===== src/rtl/ssd_pkg.sv =====
// Shared constants, encodings and segment lookup for the seven-segment scan controller.
package ssd_pkg;

  localparam logic [7:0] SEG_BLANK = 8'h00;
  localparam logic [7:0] SEG_ALL   = 8'hFF;
  localparam logic [7:0] SEG_GAME  = 8'h49;

  localparam logic [7:0] SEG_0 = 8'h3F;
  localparam logic [7:0] SEG_1 = 8'h06;
  localparam logic [7:0] SEG_2 = 8'h5B;
  localparam logic [7:0] SEG_3 = 8'h4F;
  localparam logic [7:0] SEG_4 = 8'h66;
  localparam logic [7:0] SEG_5 = 8'h6D;
  localparam logic [7:0] SEG_6 = 8'h7D;
  localparam logic [7:0] SEG_7 = 8'h07;
  localparam logic [7:0] SEG_8 = 8'h7F;
  localparam logic [7:0] SEG_9 = 8'h6F;

  localparam logic [3:0]  BCD_BLANK = 4'hF;
  localparam logic [31:0] BCD_ALL9  = 32'h9999_9999;

  typedef enum logic [1:0] {
    MODE_SCORE = 2'd0,
    MODE_GAME  = 2'd1,
    MODE_TEST  = 2'd2
  } mode_t;

  typedef enum logic [1:0] {
    ST_IDLE = 2'd0,
    ST_CONV = 2'd1,
    ST_LOAD = 2'd2
  } state_t;

  // Active-high segment code; anything outside 0-9 is blank.
  function automatic logic [7:0] seg_encode(input logic [3:0] d);
    case (d)
      4'd0:    return SEG_0;
      4'd1:    return SEG_1;
      4'd2:    return SEG_2;
      4'd3:    return SEG_3;
      4'd4:    return SEG_4;
      4'd5:    return SEG_5;
      4'd6:    return SEG_6;
      4'd7:    return SEG_7;
      4'd8:    return SEG_8;
      4'd9:    return SEG_9;
      default: return SEG_BLANK;
    endcase
  endfunction

  function automatic logic [7:0] seg_encode_zblank(input logic [3:0] d);
    return (d == 4'd0) ? SEG_BLANK : seg_encode(d);
  endfunction

endpackage


===== src/rtl/ssd_scan_ctrl_bin2bcd.sv =====
// Sequential 32-bit binary to 8-digit BCD converter (shift-add-3), one bit per clock.
module bin2bcd_seq
  import ssd_pkg::*;
(
  input  logic        clk,
  input  logic        rst,
  input  logic        start,
  input  logic [31:0] bin,
  output logic        done,
  output logic [31:0] bcd,
  output logic        ovf
);

  logic [31:0] bin_q;
  logic [31:0] bcd_q;
  logic [31:0] adj;
  logic [5:0]  cnt_q;
  logic        run_q;
  logic        ovf_q;

  always_comb begin
    adj = bcd_q;
    for (int k = 0; k < 8; k++) begin
      if (bcd_q[4*k +: 4] >= 4'd5) adj[4*k +: 4] = bcd_q[4*k +: 4] + 4'd3;
    end
  end

  // A bit leaving the top digit means the value needs a ninth digit, i.e. > 99_999_999.
  always_ff @(posedge clk) begin
    if (rst) begin
      bin_q <= '0;
      bcd_q <= '0;
      cnt_q <= '0;
      run_q <= 1'b0;
      ovf_q <= 1'b0;
    end else if (start) begin
      bin_q <= bin;
      bcd_q <= '0;
      cnt_q <= 6'd32;
      run_q <= 1'b1;
      ovf_q <= 1'b0;
    end else if (run_q) begin
      bcd_q <= {adj[30:0], bin_q[31]};
      bin_q <= {bin_q[30:0], 1'b0};
      ovf_q <= ovf_q | adj[31];
      cnt_q <= cnt_q - 6'd1;
      if (cnt_q == 6'd1) run_q <= 1'b0;
    end
  end

  // done marks the final shift; bcd/ovf are settled from the following cycle.
  assign done = run_q && (cnt_q == 6'd1);
  assign bcd  = ovf_q ? BCD_ALL9 : bcd_q;
  assign ovf  = ovf_q;

endmodule


===== src/rtl/ssd_scan_ctrl.sv =====
// Seven-segment scan controller: digit-scan timing, source arbitration, BCD conversion, pin drive.
//   state   | meaning
//   ST_IDLE | waiting for frame_start; display registers stable
//   ST_CONV | 32 shift-add-3 cycles in progress
//   ST_LOAD | one cycle: copy BCD result, mode, game digit and overflow to display
module ssd_scan_ctrl
  import ssd_pkg::*;
#(
  parameter int SCAN_DIV   = 16,
  parameter int BCD_DIGITS = 8
) (
  input  logic        clk,
  input  logic        rst,
  input  logic [31:0] value,
  input  logic [3:0]  game_d,
  input  logic        game,
  input  logic        test,
  output logic [7:0]  seg_data_0_pin,
  output logic [7:0]  seg_data_1_pin,
  output logic [7:0]  seg_cs_pin,
  output logic        busy,
  output logic        overflow
);

  localparam int PW = (SCAN_DIV > 1) ? $clog2(SCAN_DIV) : 1;

  logic [PW-1:0] presc_q;
  logic          scan_tick;
  logic          frame_start;
  logic [3:0]    sel_q;
  logic [3:0]    sel_nxt;

  state_t state_q, state_nxt;
  logic   conv_start;
  logic   load_en;
  mode_t  mode_req;

  mode_t                   mode_smp_q;
  logic [3:0]              game_d_smp_q;
  mode_t                   disp_mode_q;
  logic [3:0]              disp_game_d_q;
  logic [4*BCD_DIGITS-1:0] disp_bcd_q;

  logic [31:0] conv_bcd;
  logic        conv_done;
  logic        conv_ovf;

  logic [1:0] slot;
  logic [3:0] b0_dig;
  logic [3:0] b1_dig;
  logic [7:0] seg0_nxt;
  logic [7:0] seg1_nxt;

  assign scan_tick   = (presc_q == PW'(SCAN_DIV - 1));
  assign sel_nxt     = {sel_q[2:0], sel_q[3]};
  assign frame_start = scan_tick && sel_q[3];
  assign busy        = (state_q != ST_IDLE);

  always_ff @(posedge clk) begin
    if (rst) begin
      presc_q        <= '0;
      sel_q          <= 4'b0001;
      seg_cs_pin     <= 8'h11;
      seg_data_0_pin <= SEG_BLANK;
      seg_data_1_pin <= SEG_BLANK;
    end else begin
      presc_q <= scan_tick ? '0 : presc_q + PW'(1);
      if (scan_tick) begin
        sel_q          <= sel_nxt;
        seg_cs_pin     <= {sel_nxt, sel_nxt};
        seg_data_0_pin <= seg0_nxt;
        seg_data_1_pin <= seg1_nxt;
      end
    end
  end

  always_comb begin
    mode_req = MODE_SCORE;
    if (test)      mode_req = MODE_TEST;
    else if (game) mode_req = MODE_GAME;
  end

  always_ff @(posedge clk) begin
    if (rst) state_q <= ST_IDLE;
    else     state_q <= state_nxt;
  end

  always_comb begin
    state_nxt  = state_q;
    conv_start = 1'b0;
    load_en    = 1'b0;
    case (state_q)
      ST_IDLE: begin
        if (frame_start) begin
          conv_start = 1'b1;
          state_nxt  = ST_CONV;
        end
      end
      ST_CONV: if (conv_done) state_nxt = ST_LOAD;
      ST_LOAD: begin
        load_en   = 1'b1;
        state_nxt = ST_IDLE;
      end
      default: state_nxt = ST_IDLE;
    endcase
  end

  bin2bcd_seq u_bin2bcd (
    .clk   (clk),
    .rst   (rst),
    .start (conv_start),
    .bin   (value),
    .done  (conv_done),
    .bcd   (conv_bcd),
    .ovf   (conv_ovf)
  );

  // Mode and game digit ride alongside the conversion so the whole frame switches at once.
  always_ff @(posedge clk) begin
    if (rst) begin
      mode_smp_q    <= MODE_SCORE;
      game_d_smp_q  <= BCD_BLANK;
      disp_mode_q   <= MODE_SCORE;
      disp_game_d_q <= BCD_BLANK;
      disp_bcd_q    <= {BCD_DIGITS{BCD_BLANK}};
      overflow      <= 1'b0;
    end else begin
      if (conv_start) begin
        mode_smp_q   <= mode_req;
        game_d_smp_q <= game_d;
      end
      if (load_en) begin
        disp_mode_q   <= mode_smp_q;
        disp_game_d_q <= game_d_smp_q;
        disp_bcd_q    <= conv_bcd;
        overflow      <= conv_ovf;
      end
    end
  end

  always_comb begin
    slot = 2'd0;
    if (sel_nxt[1]) slot = 2'd1;
    if (sel_nxt[2]) slot = 2'd2;
    if (sel_nxt[3]) slot = 2'd3;
  end

  // bank0 slot i shows BCD[7-i], bank1 slot i shows BCD[3-i].
  assign b0_dig = disp_bcd_q[{1'b1, ~slot, 2'b00} +: 4];
  assign b1_dig = disp_bcd_q[{1'b0, ~slot, 2'b00} +: 4];

  always_comb begin
    seg0_nxt = SEG_BLANK;
    seg1_nxt = SEG_BLANK;
    case (disp_mode_q)
      MODE_TEST: begin
        seg0_nxt = SEG_ALL;
        seg1_nxt = SEG_ALL;
      end
      MODE_GAME: begin
        seg1_nxt = seg_encode_zblank(b1_dig);
        case (slot)
          2'd0:    seg0_nxt = seg_encode_zblank(disp_game_d_q);
          2'd1:    seg0_nxt = SEG_GAME;
          default: seg0_nxt = seg_encode_zblank(b0_dig);
        endcase
      end
      default: begin
        seg0_nxt = seg_encode(b0_dig);
        seg1_nxt = seg_encode(b1_dig);
      end
    endcase
  end

endmodule


===== config.mk =====
export PLATFORM = asap7
export DESIGN_NAME = ssd_scan_ctrl
export DESIGN_NICKNAME = d
export VERILOG_FILES = /design/src/rtl/ssd_pkg.sv /design/src/rtl/ssd_scan_ctrl_bin2bcd.sv /design/src/rtl/ssd_scan_ctrl.sv
export SDC_FILE = /design/constraint.sdc
export NUM_CORES = 1
export LEC_CHECK = 0
export BUFFER_PORTS_ARGS = -buffer_cell BUFx4_ASAP7_75t_R
export CAP_MARGIN = 20
export CELL_PAD_IN_SITES_DETAIL_PLACEMENT = 1
export CELL_PAD_IN_SITES_GLOBAL_PLACEMENT = 1
export CORE_MARGIN = 1
export CORE_UTILIZATION = 52
export CORNER = BC
export DETAILED_ROUTE_END_ITERATION = 16
export GPL_TIMING_DRIVEN = 0
export PLACE_DENSITY = 0.95
export SYNTH_ARGS = -nofsm -noshare
export SYNTH_HDL_FRONTEND = slang
export SYNTH_HIERARCHICAL = 1
export SYNTH_MINIMUM_KEEP_SIZE = 0
export SYNTH_SLANG_ARGS = --single-unit

===== constraint.sdc =====
# times in ps, capacitances in fF
create_clock -name clk -period 553 [get_ports clk]
set_input_delay 0 -clock clk [delete_from_list [all_inputs] [get_ports clk]]
set_output_delay 0 -clock clk [all_outputs]
set_load 5 [all_outputs]

* Word level (Yosys, flattened, before mapping)
Memories as Yosys holds them, arrays and structs flattened. A register that Yosys moved wholly into a read port is not among the register bits.
Index checks and enable logic that the tools add are counted.
** Operators by class
- Reduce and logical (&&, ||, !) cells :: 12
- Muxes and demuxes :: 35
- Bitwise gates (word level) :: 2
- Magnitude comparators :: 8
- Add/sub/neg operators :: 10
- Equality and inequality tests :: 9
- Shifts and indexed selects :: 2
** Operator list (count)
- $mux W32 :: 3
- $pmux W8 S2 :: 3
- $mux W4 :: 10
- $add A4 B2 Y4 const B :: 8
- $ge A4 B3 Y1 const B :: 8
- $shiftx A32 B5 Y4 :: 1
- $shiftx A32 B6 Y4 :: 1
- $mux W8 :: 3
- $logic_not A4 Y1 :: 3
- $mux W6 :: 2
- $mux W2 :: 5
- $mux W1 :: 8
- $eq A2 B1 Y1 const B :: 3
- $eq A6 B1 Y1 const B :: 1
- $sub A6 B1 Y6 const B :: 1
- $add A4 B1 Y4 const B :: 1
- $eq A2 B2 Y1 const B :: 2
- $eq A4 B4 Y1 const B :: 1
- $logic_not A2 Y1 :: 2
- $ne A2 B2 Y1 const B :: 2
- $pmux W2 S2 :: 1
- $reduce_bool A2 Y1 :: 2
- $reduce_or A2 Y1 :: 2
- $logic_and A1 B1 Y1 :: 2
- other kinds (3) :: 3
** Word-level totals
- Bits in registers :: 151
- ROM bits :: 560
- Output and inout bits :: 26
- Logic and storage cells :: 101
- Memories kept :: 5
- Bits of input ports :: 40
** Memories
- (no name shown) :: depth 16, width 7, read ports 1, clocked after memory_dff 0, wr ports 0, line ssd_pkg.sv:36 : case (d)
- (no name shown) :: depth 16, width 7, read ports 1, clocked after memory_dff 1, wr ports 0, line ssd_pkg.sv:36
- (no name shown) :: depth 16, width 7, read ports 1, clocked after memory_dff 0, wr ports 0, line ssd_pkg.sv:36
- (no name shown) :: depth 16, width 7, read ports 1, clocked after memory_dff 0, wr ports 0, line ssd_pkg.sv:36
- (no name shown) :: depth 16, width 7, read ports 1, clocked after memory_dff 0, wr ports 0, line ssd_pkg.sv:36

* Depth between registers and ports, before layout
Gate-level depths: netlist of run 1.
- Depth in word-level cells :: 9
- Gate-level depth with buffers :: 12
- Mapped depth without buffers :: 8

* Cells and area by module
The synthesis of run 1 kept the hierarchy.
** Modules (own cells, without submodules)
- ssd_scan_ctrl :: times used 1, cells each 482, area an instance 61.149 µm²
- bin2bcd_seq :: times used 1, cells each 478, area an instance 60.215 µm²

* Least setup slack after synthesis of run 1
No wires, ideal clock.
- Kind :: reg2reg
- From :: register presc_q[0]
- To :: register u_bin2bcd.bin_q[13]
- Period minus slack after synthesis :: 257.6 ps
- Stages on the path, launching flop included :: 13
- Buffers on the path :: 4
- Data required time :: 547.0 ps
- Setup time :: 6.0 ps
- Path slack :: 295.4 ps
- Arrival time :: 251.6 ps
- Cell sequence :: DFFHQNx1 -> OR3x1 -> BUFx6f -> OR2x2 -> BUFx6f -> OR3x2 -> INVx1 -> BUFx6f -> INVx3 -> BUFx3 -> OA211x2 -> AO21x1 -> AND2x4
** On the way
- Word-level cells in the longest chain between the ends :: 5
- Elaborated cells on any way between the ends :: 6
** RTL lines
- start: declaration :: line ssd_scan_ctrl.sv:27 : logic [PW-1:0] presc_q;
- start signal: assignment :: line ssd_scan_ctrl.sv:67 : presc_q <= scan_tick ? '0 : presc_q + PW'(1);
- $eq A4 B4 Y1 * :: line ssd_scan_ctrl.sv:54 : assign scan_tick = (presc_q == PW'(SCAN_DIV - 1));
- $logic_and A1 B1 Y1 * :: line ssd_scan_ctrl.sv:56 : assign frame_start = scan_tick && sel_q[3];
- $mux W1 * :: line ssd_scan_ctrl.sv:94 : if (frame_start) begin
- $mux W1 * :: line ssd_scan_ctrl.sv:92 : case (state_q)
- net conv_start :: line ssd_scan_ctrl.sv:34 : logic conv_start;
- $mux W32 / $reduce_bool A2 Y1 (equally long branches)
- end signal: assignment :: line ssd_scan_ctrl_bin2bcd.sv:37 : bin_q <= bin;
- end signal: assignment :: line ssd_scan_ctrl_bin2bcd.sv:44 : bin_q <= {bin_q[30:0], 1'b0};
- end: declaration :: line ssd_scan_ctrl_bin2bcd.sv:14 : logic [31:0] bin_q;
Mark *: on every way through the listed nets, which the timed path passes. The rest lies on a longest branch.
A chain may end at the register's enable or synchronous reset.

* Final worst setup path of run 1
- From :: register presc_q[0]
- To :: register u_bin2bcd.bin_q[21]
Same word-level chain as after synthesis.

==> summary.txt, run 1 <==
1st-iter DRT viols = 179
CP max-delay cell = DFFHQNx1
required time worst endpoint = 611 ps
io pins = 66
cell area after synthesis = 121 um^2
# setup viols final = 0
largest net degree at the start of global routing = 17
Detailed Route WL = 3460 um
Non-Filler Instances = 1312
synth unique cells = 42
Inst Count DP = 1137
fill cell count = 1745
ANT nets after route = 0
Pleak = 109 nW
DR WL M3 = 1970 um
Inserted Clock Buffers = 17
Initial Utilization = 52.7%
nets = 1227
clk buf depth = 2
peak supply drop = 2.43 mV
unrepaired setup endpoints after global routing = no
DRC errors left = 0
Rows = 56
Hold WC Path Type = in -> reg
vias = 9962
Clock Sinks = 149
ANT cells = 0
Least-Margin Pin Slew = 61.9 ps
die area = 298 um^2
share of cells above drive strength 1 = 47.5%
wire length on M2 = 1120 um
max-capacitance violation count = 0
Worst-Skew Late Latency = 64 ps
outcome = complete, no violations
Pwr per Cell Area = 5890 mW/mm^2
Ys Warns = 33
Final Core Density = 64.1%
WP data arrival = 381 ps
PostCTS Resize Cnt = 0
Routed WL per cell = 2.63 um
design area = 148 um^2
Seq/Total Area, Yosys = 35.8%
Period minus WS final = 324 ps
Cells after Synth = 960
WS Path Type = reg -> reg
Reg clk slew, reported paths = 13 ps
DP Wirelength = 1900 um
syn_area_per_cell = 0.126 um^2
worst path cell trace = OR3x1 > BUFx6f > OR2x2 > BUFx6f > OR3x2 > INVx1 > BUFx6f > INVx3 > BUFx3 > OA211x2 > AO21x1 > BUFx2 > AND2x4 > BUFx2
Area Growth Syn to Fin = 21.6%
fmax = 3090 MHz
Setup crit end kind = register
die height = 17.3 um
vias in the first global route = 9758
GRT overflow = 0
Hold Vio Cnt, Final = 0
clock skew = 4.01 ps
GRT Util Overall = 14.0%
Crit path top cell by count = BUFx6f
Core ar. = 230 um^2
largest area contributor in the netlist = DFFHQNx1
critical path launch point type = register
Root Driver = BUFx4
TritonRoute pass-1 iters = 4
CTS tree = done
fin crit share = 58.5%
M4 wire len = 226 um
Tot Pwr = 0.869 mW
Synth Flop Type = DFFHQNx1
register bit total from synthesis = 149
PortBufs = 65
Area contributors post-synth = DFFHQNx1, NAND2x1, AO21x1, OA211x2, OA21x2
delay of the slowest cell on the worst path = 47 ps
placed inst area = 131 um^2
GPL Wtd Cong = 0.575
total negative slack = 0 ps
Die X = 17.3 um
CTS H-tree depth = 4
worst-path maximum fanout = 10
first-pass GRT wire length = 5270 um
max_slew headroom = 80.6%
Via density = 7.59
ys async rst share = 0%
count of final max-slew check failures = 0
top cell type's share of synthesized area = 35.8%
syn_nets = 1000
stage by stage:
step | worst slack [ps] | hold slack (ps)
after floorplan | 295 | -3.68
after global placement | 273 | 21.3
after detailed placement | 271 | 21.4
after CTS | 246 | 0.0256
after global routing | 226 | 2.56
final | 229 | 4.32
layout by cell type, fill, tap and decap left out, types with 9 or more instances in the layout:
master,count
BUFx2,200
DFFHQNx1,149
NAND2x1,125
AO21x1,94
OR3x1,70
INVx1,67
OA211x2,66
BUFx4,66
OA21x2,65
AND2x2,49
NOR2x1,35
AND3x1,18
AO32x1,18
OR2x2,17
AND2x4,16
BUFx10,16
AOI21x1,12
OAI21x1,11
BUFx3,10
BUFx6f,9
AOI211x1,9
layout make-up:
type,count,area (um^2),area share (%)
clock buffers,21,4.39,2.97
clock inverters,11,1.46,0.988
multi-input cells,655,66.8,45.3
inverters,74,3.46,2.34
well taps,112,3.27,2.21
plain buffers,82,7.63,5.17
repair buffers,208,17.1,11.6
flip-flops and latches,149,43.4,29.4
power breakdown:
part	total (mW)	switching, mW	internal, mW	leakage [nW]
registers	0.407	0.000763	0.407	22.9
clock network	0.424	0.187	0.237	5.00
logic	0.0367	0.0154	0.0213	81.5
synthesized netlist by cell type, drive strengths merged, types with 4 or more instances:
master / n
AO32: 18
AND2: 65
AO21: 97
INV: 74
AND4: 6
OA31: 4
OA21: 65
NOR2: 38
XNOR2: 5
AND3: 18
AOI211: 9
OA211: 66
DFFHQN: 149
AOI221: 7
OAI21: 11
AO221: 4
OR3: 71
BUF: 82
NAND2: 126
OR2: 17
AOI21: 12
what timing repair did:
item | CTS | global route
hold buffers | 143 | 0
setup buffers | 0 | 0
setup endpoints to repair | 0 | 0
hold endpoints to repair | 64 | 0
flip-flops by register name, indices dropped and copies added, names as in the netlist, named ones only:
| register | flops |
|---|---|
| disp_bcd_q | 32 |
| u_bin2bcd/bcd_q | 32 |
| u_bin2bcd/bin_q | 32 |
| seg_data_0_pin | 8 |
| seg_data_1_pin | 7 |
| u_bin2bcd/cnt_q | 6 |
| disp_game_d_q | 4 |
| game_d_smp_q | 4 |
| presc_q | 4 |
| seg_cs_pin | 4 |
| disp_mode_q | 2 |
| mode_smp_q | 2 |
| state_q | 2 |
| overflow | 1 |
| u_bin2bcd/ovf | 1 |
| u_bin2bcd/run_q | 1 |
critical path, delay by kind of cell (launching register included):
kind	cells	cell delay, ps
AND/OR/NAND/NOR	4	89
AO/OA/AOI/OAI	2	44
flip-flops	1	47
buffers and inverters	8	128
per-layer routing:
| metal | vias up | GRT usage (%) | share of wire (%) |
|---|---|---|---|
| M2 | 5514 | 25.7 | 32 |
| M4 | 102 | 2.49 | 6.5 |
| M1 | 3745 | - | - |
| M5 | 0 | 4.51 | 3.9 |
| M3 | 601 | 34.3 | 57 |
| M7 | - | 0 | 0 |
| M6 | 0 | 0 | 0 |
path summary, 6_finish.rpt:
kind / from / endpoint / slack, ps / depth (start not counted)
worst max-delay path: presc_q[0] / u_bin2bcd/bin_q[21] / 229 / 14
worst min-delay path: value[23] / u_bin2bcd/bin_q[23] / 4 / 6
worst min register to register: seg_data_1_pin[2] / seg_data_1_pin[2] / 36 / 1
worst max register to register: presc_q[0] / u_bin2bcd/bin_q[21] / 229 / 14
cell families after synthesis:
| kind of cell | Yosys count | share of synthesized area (%) |
|---|---|---|
| simple gates | 344 | 26.0 |
| compound gates | 303 | 28.0 |
| flops | 149 | 35.8 |
| buf+inv | 156 | 9.13 |
| xor+xnor | 8 | 1.06 |
Note: power is estimated with default switching activity, not from simulation.
==> run 2: changes to the inputs <==
--- a/config.mk
+++ b/config.mk
@@ -10,11 +10,11 @@
 export CELL_PAD_IN_SITES_DETAIL_PLACEMENT = 1
 export CELL_PAD_IN_SITES_GLOBAL_PLACEMENT = 1
 export CORE_MARGIN = 1
-export CORE_UTILIZATION = 52
+export CORE_UTILIZATION = 44
 export CORNER = BC
 export DETAILED_ROUTE_END_ITERATION = 16
 export GPL_TIMING_DRIVEN = 0
-export PLACE_DENSITY = 0.95
+export PLACE_DENSITY = 0.89
 export SYNTH_ARGS = -nofsm -noshare
 export SYNTH_HDL_FRONTEND = slang
 export SYNTH_HIERARCHICAL = 1
==> constraint.sdc (replaced) <==
# times in ps, capacitances in fF
create_clock -name clk -period 280 [get_ports clk]
set_input_delay 0 -clock clk [delete_from_list [all_inputs] [get_ports clk]]
set_output_delay 0 -clock clk [all_outputs]
set_load 5 [all_outputs]
==> summary.txt, run 2 (synthesis results as in run 1) <==
Hold WC Path Type = in -> reg
Via density = 7.17 (-5.6%)
placed inst area = 132 um^2 (+0.22%)
sw frac = 22.2% (-1.2 points)
max-capacitance violation count = 0 (unchanged)
unrepaired setup endpoints after global routing = no
critical path launch point type = register
Die X = 18.6 um (+7.7%)
Int Pwr = 1.39 mW (+110%)
fill cell count = 1929 (+11%)
largest net degree at the start of global routing = 17 (unchanged)
Crit path top cell by count = BUFx6f
Hold Vio Cnt, Final = 0 (unchanged)
Clock Sinks = 149 (unchanged)
WP data arrival = 330 ps (-51 ps)
DRC errors left = 0 (unchanged)
io pins = 66 (unchanged)
clk buf depth = 2 (unchanged)
Clk pwr share = 50.3% (+1.4 points)
reg2reg path depth = 12 (-2)
ANT nets after route = 0 (unchanged)
FF-to-FF End = u_bin2bcd/bin_q[27]
DP Wirelength = 1900 um (about the same)
sequential share of power = 45.1% (-1.8 points)
Routed WL per cell = 2.34 um (-11%)
first-pass GRT wire length = 4760 um (-9.7%)
clock skew = 4.57 ps (+0.563 ps)
CP delay by family, top = simple AND/OR/NAND/NOR gates
required time worst endpoint = 338 ps (-272 ps)
Detailed Route WL = 3070 um (-11%)
delay of the slowest cell on the worst path = 39 ps (-8 ps)
CTS tree = done
PortBufs = 65 (unchanged)
Setup crit end kind = register
Final Core Density = 54.1% (-10 points)
die height = 18.6 um (+7.7%)
TritonRoute pass-1 iters = 4 (unchanged)
CP max-delay cell = DFFHQNx1
design area = 148 um^2 (about the same)
peak supply drop = 5.89 mV (+140%)
CTS H-tree depth = 4 (unchanged)
GPL Wtd Cong = 0.559 (-2.7%)
Combinational Power Share = 4.6% (+0.4 points)
fmax = 3670 MHz (+19%)
Net Switching = 0.396 mW (+95%)
# setup viols final = 0 (unchanged)
most common cell after layout, fill and taps aside = BUFx2
M4 wire len = 202 um (-11%)
Worst setup startpoint = presc_q[0]
share of cells above drive strength 1 = 47.2% (-0.27 points)
Core ar. = 273 um^2 (+19%)
Least-Margin Pin Slew = 56.4 ps (-5.57 ps)
Pwr per Cell Area = 12100 mW/mm^2 (+110%)
Root Driver = BUFx4
critical hold path startpoint = value[14]
wire length on M2 = 1090 um (-2.2%)
Largest regs = disp_bcd_q (32), u_bin2bcd/bcd_q (32), u_bin2bcd/bin_q (32)
Pleak = 109 nW (-0.29%)
worst-path maximum fanout = 10 (unchanged)
Initial Utilization = 44.4% (-8.3 points)
highest metal used = M5
Reg clk slew, reported paths = 14 ps (about the same)
vias in the first global route = 9186 (-5.9%)
die area = 346 um^2 (+16%)
Period minus WS final = 272 ps (-51.5 ps)
Worst-Skew Late Latency = 64 ps (about the same)
Hold Crit Endpoint = u_bin2bcd/bin_q[14]
most frequent cells in the layout = BUFx2, DFFHQNx1, NAND2x1
DR WL M3 = 1690 um (-14%)
max_slew headroom = 82.4% (+1.7 points)
GRT Util Overall = 10.8% (-3.2 points)
worst r2r src = presc_q[0]
count of final max-slew check failures = 0 (unchanged)
Inserted Clock Buffers = 17 (unchanged)
WS Path Type = reg -> reg
GRT overflow = 0 (unchanged)
nets = 1219 (-0.65%)
Area Growth Syn to Fin = 21.7% (about the same)
outcome = complete, no violations
hold depth = 6 (unchanged)
worst path cell trace = OR3x1 > BUFx6f > OR2x2 > BUFx6f > OR3x2 > INVx2 > BUFx6f > INVx3 > BUFx3 > OA211x2 > AO21x1 > AND2x4
Rows = 61 (+8.9%)
WP buf/inv = 6 (-2)
fin crit share = 97.2% (+39 points)
1st-iter DRT viols = 143 (-20%)
ANT cells = 0 (unchanged)
internal reg-to-reg setup slack = 8 ps (-221 ps)
Fin Hold WS = 4.08 ps (-0.234 ps)
vias = 9423 (-5.4%)
-- run 2: area by class of cell --
cell class	count	area [um^2]	share of cell area [%]
Buffer	82	7.63	5.16
Clock buffer	22	5.03	3.41
Clock inverter	10	1.15	0.780
Inverter	74	3.47	2.35
Multi-Input combinational cell	655	66.8	45.3
Sequential cell	149	43.4	29.4
Tap cell	122	3.56	2.41
Timing Repair Buffer	200	16.5	11.2
-- run 2: how the worst max path moves through the flow --
stage,cells past startpoint,end
after floorplan,12,u_bin2bcd/bin_q[13]
after global placement,12,u_bin2bcd/bin_q[13]
after detailed placement,12,u_bin2bcd/bin_q[23]
after CTS,12,u_bin2bcd/bin_q[23]
after global routing,12,u_bin2bcd/bin_q[23]
final,12,u_bin2bcd/bin_q[27]
-- run 2: metal layers --
| layer | vias to the layer above | track usage [%] |
|---|---|---|
| M1 | 3729 | - |
| M2 | 5148 | 21.8 |
| M3 | 481 | 25.2 |
| M4 | 65 | 2.24 |
| M5 | 0 | 2.77 |
| M6 | 0 | 0 |
| M7 | - | 0 |
-- run 2: through the flow --
stage | TNS (ps) | setup WS [ps] | total power, mW | std cells
6_report | 0 | 7.88 | 1.78 | 1314
5_1_grt | 0 | 3.67 | 1.81 | 1314
4_1_cts | 0 | 3.18 | 1.78 | 1312
3_5_place_dp | -0.382 | -0.336 | 0.877 | 1147
3_3_place_gp | 0 | 1.12 | 0.876 | 1147
2_1_floorplan | 0 | 22.4 | 0.851 | 960
-- run 2: power by group through the flow --
stage / Sequential, mW / Clock [mW] / Combinational, mW
after global placement: 0.832 / 0 / 0.0448
after detailed placement: 0.832 / 0 / 0.0451
final: 0.804 / 0.898 / 0.0820
after global routing: 0.803 / 0.925 / 0.0845
after CTS: 0.805 / 0.898 / 0.0783
after floorplan: 0.831 / 0 / 0.0200
-- run 2: timing repair --
item,in CTS,in global routing
setup buffers,2,2
setup endpoints to repair,12,15
hold endpoints to repair,63,0
hold buffers,131,0
pin swaps,0,1
gates resized for setup,0,1
-- run 2: worst min-delay path, stage by stage --
cell    delay, ps
BUFx2          10
BUFx4          17
BUFx2          13
AND2x2         13
BUFx2          12
OA21x2         16
==> run 3: changes to the inputs <==
==> constraint.sdc (replaced) <==
# times in ps, capacitances in fF
create_clock -name clk -period 220 [get_ports clk]
set_input_delay 0 -clock clk [delete_from_list [all_inputs] [get_ports clk]]
set_output_delay 0 -clock clk [all_outputs]
set_load 5 [all_outputs]
==> summary.txt, run 3 (synthesis results as in run 1) <==
outcome = finished, violations left
failing checks = negative setup slack
DRC errors left = 0 (unchanged)
Die X = 18.6 um (unchanged)
CTS H-tree depth = 4 (unchanged)
Setup crit end kind = register
CTS tree = done
count of final max-slew check failures = 0 (unchanged)
required time worst endpoint = 281 ps (-58 ps)
GPL Wtd Cong = 0.571 (+2.1%)
WP data arrival = 294 ps (-36 ps)
Via density = 7.33 (+2.3%)
M4 wire len = 234 um (+16%)
most frequent cells in the layout = BUFx2, DFFHQNx1, NAND2x1
io pins = 66 (unchanged)
vias in the first global route = 9628 (+4.8%)
fmax = 4280 MHz (+17%)
Core ar. = 273 um^2 (unchanged)
GRT overflow = 0 (unchanged)
total negative slack = -327 ps (-327 ps)
most common cell after layout, fill and taps aside = BUFx2
TritonRoute pass-1 iters = 6 (+2)
Period minus WS final = 233 ps (-38.7 ps)
first-pass GRT wire length = 5100 um (+7.3%)
unrepaired setup endpoints after global routing = yes
worst r2r src = presc_q[2]
# setup viols final = 38 (+38)
1st-iter DRT viols = 210 (+47%)
Worst Slack Setup Final = -13.4 ps (-21.3 ps)
PortBufs = 65 (unchanged)
Routed WL per cell = 2.54 um (+8.7%)
placed inst area = 132 um^2 (+0.47%)
die height = 18.6 um (unchanged)
Fin Hold WS = 5.35 ps (+1.27 ps)
vias = 9806 (+4.1%)
peak supply drop = 10.7 mV (+82%)
Initial Utilization = 44.4% (unchanged)
design area = 152 um^2 (+3.0%)
Final Core Density = 55.7% (+1.6 points)
clock skew = 5.38 ps (+0.813 ps)
Reg clk slew, reported paths = 15 ps (about the same)
Inst Count DP = 1147 (unchanged)
Pwr per Cell Area = 15800 mW/mm^2 (+31%)
Rows = 61 (unchanged)
critical hold path startpoint = value[25]
ANT nets after route = 0 (unchanged)
max-capacitance violation count = 0 (unchanged)
Largest regs = disp_bcd_q (32), u_bin2bcd/bcd_q (32), u_bin2bcd/bin_q (32)
Least-Margin Pin Slew = 56.9 ps (+0.552 ps)
critical path launch point type = register
nets = 1242 (+1.9%)
Place WS = -51.8 ps (-51.4 ps)
GRT Util Overall = 11.7% (+0.88 points)
ANT cells = 0 (unchanged)
DP Wirelength = 1910 um (+0.69%)
wire length on M2 = 1160 um (+5.9%)
Tot Pwr = 2.40 mW (+35%)
Worst-Skew Late Latency = 65 ps (about the same)
Worst setup startpoint = presc_q[2]
Non-Filler Instances = 1337 (+1.8%)
die area = 346 um^2 (unchanged)
Pleak = 114 nW (+4.3%)
Area Growth Syn to Fin = 25.3%
Hold WC Path Type = in -> reg
Clock Sinks = 149 (unchanged)
fin crit share = 106% (+8.9 points)
DR WL M3 = 1930 um (+14%)
Detailed Route WL = 3400 um (+11%)
largest net degree at the start of global routing = 17 (unchanged)
share of cells above drive strength 1 = 48.2% (+1.0 points)
clk buf depth = 2 (unchanged)
Inserted Clock Buffers = 17 (unchanged)
Root Driver = BUFx4
max_slew headroom = 82.2% (-0.17 points)
WS Path Type = reg -> reg
Hold Vio Cnt, Final = 0 (unchanged)
worst-path maximum fanout = 5 (-5)
-- run 3: cell types whose count changed in the layout (fill, tap and decap cells not counted), moves of 3 or more --
cell          change
AND2x4            +5
BUFx3            +13
BUFx2             -4
INVx3             -6
AND2x2            -4
BUFx6f           +10
CKINVDCx5p33      +3
-- run 3: worst paths after layout --
check / endpoint / slack, ps / cells after the start
max: u_bin2bcd/bcd_q[20] / -13 / 10
min: u_bin2bcd/bin_q[25] / 5 / 6
max reg2reg: u_bin2bcd/bcd_q[20] / -13 / 10
min reg2reg: seg_data_1_pin[2] / 36 / 1
-- run 3: area by class of cell --
class | count | area [um^2]
fillers | 1907 | 121
multi-input cells | 656 | 67.3
flip-flops and latches | 149 | 43.4
repair buffers | 224 | 18.9
plain buffers | 79 | 7.79
clock buffers | 23 | 5.58
well taps | 122 | 3.56
inverters | 74 | 3.51
clock inverters | 9 | 1.85
repair inverters | 1 | 0.0875
-- run 3: timing repair --
action                                  4_1_cts  5_1_grt
endpoints found under the hold margin        90        4
endpoints found under the setup margin       73       60
setup buffers                                14        6
pin swaps                                     5        8
resized for setup                            13        8
gates cloned                                  4        1
hold buffers                                132        4
-- run 3: worst max-delay path: stages (launching register included) --
cell	delay (ps)
DFFHQNx1	39
OR3x1	28
OR2x6	21
OR3x2	27
INVx2	9
BUFx6f	15
BUFx6f	14
NOR2x2	13
AND2x4	21
OA21x2	13
AO32x1	23
-- run 3: where the power goes --
group	internal (mW)	total (mW)	switching (mW)
clock network	0.768	1.26	0.492
logic	0.0728	0.121	0.0483
registers	1.02	1.02	0.000918
total	1.86	2.40	0.541
-- run 3: layer usage --
metal / GRT usage (%) / share of wire, % / vias up
M1: - / - / 3776
M2: 22.5 / 34 / 5409
M3: 27.4 / 57 / 550
M4: 2.66 / 6.9 / 71
M5: 3.77 / 2.3 / 0
M6: 0 / 0 / 0
M7: 0 / 0 / -
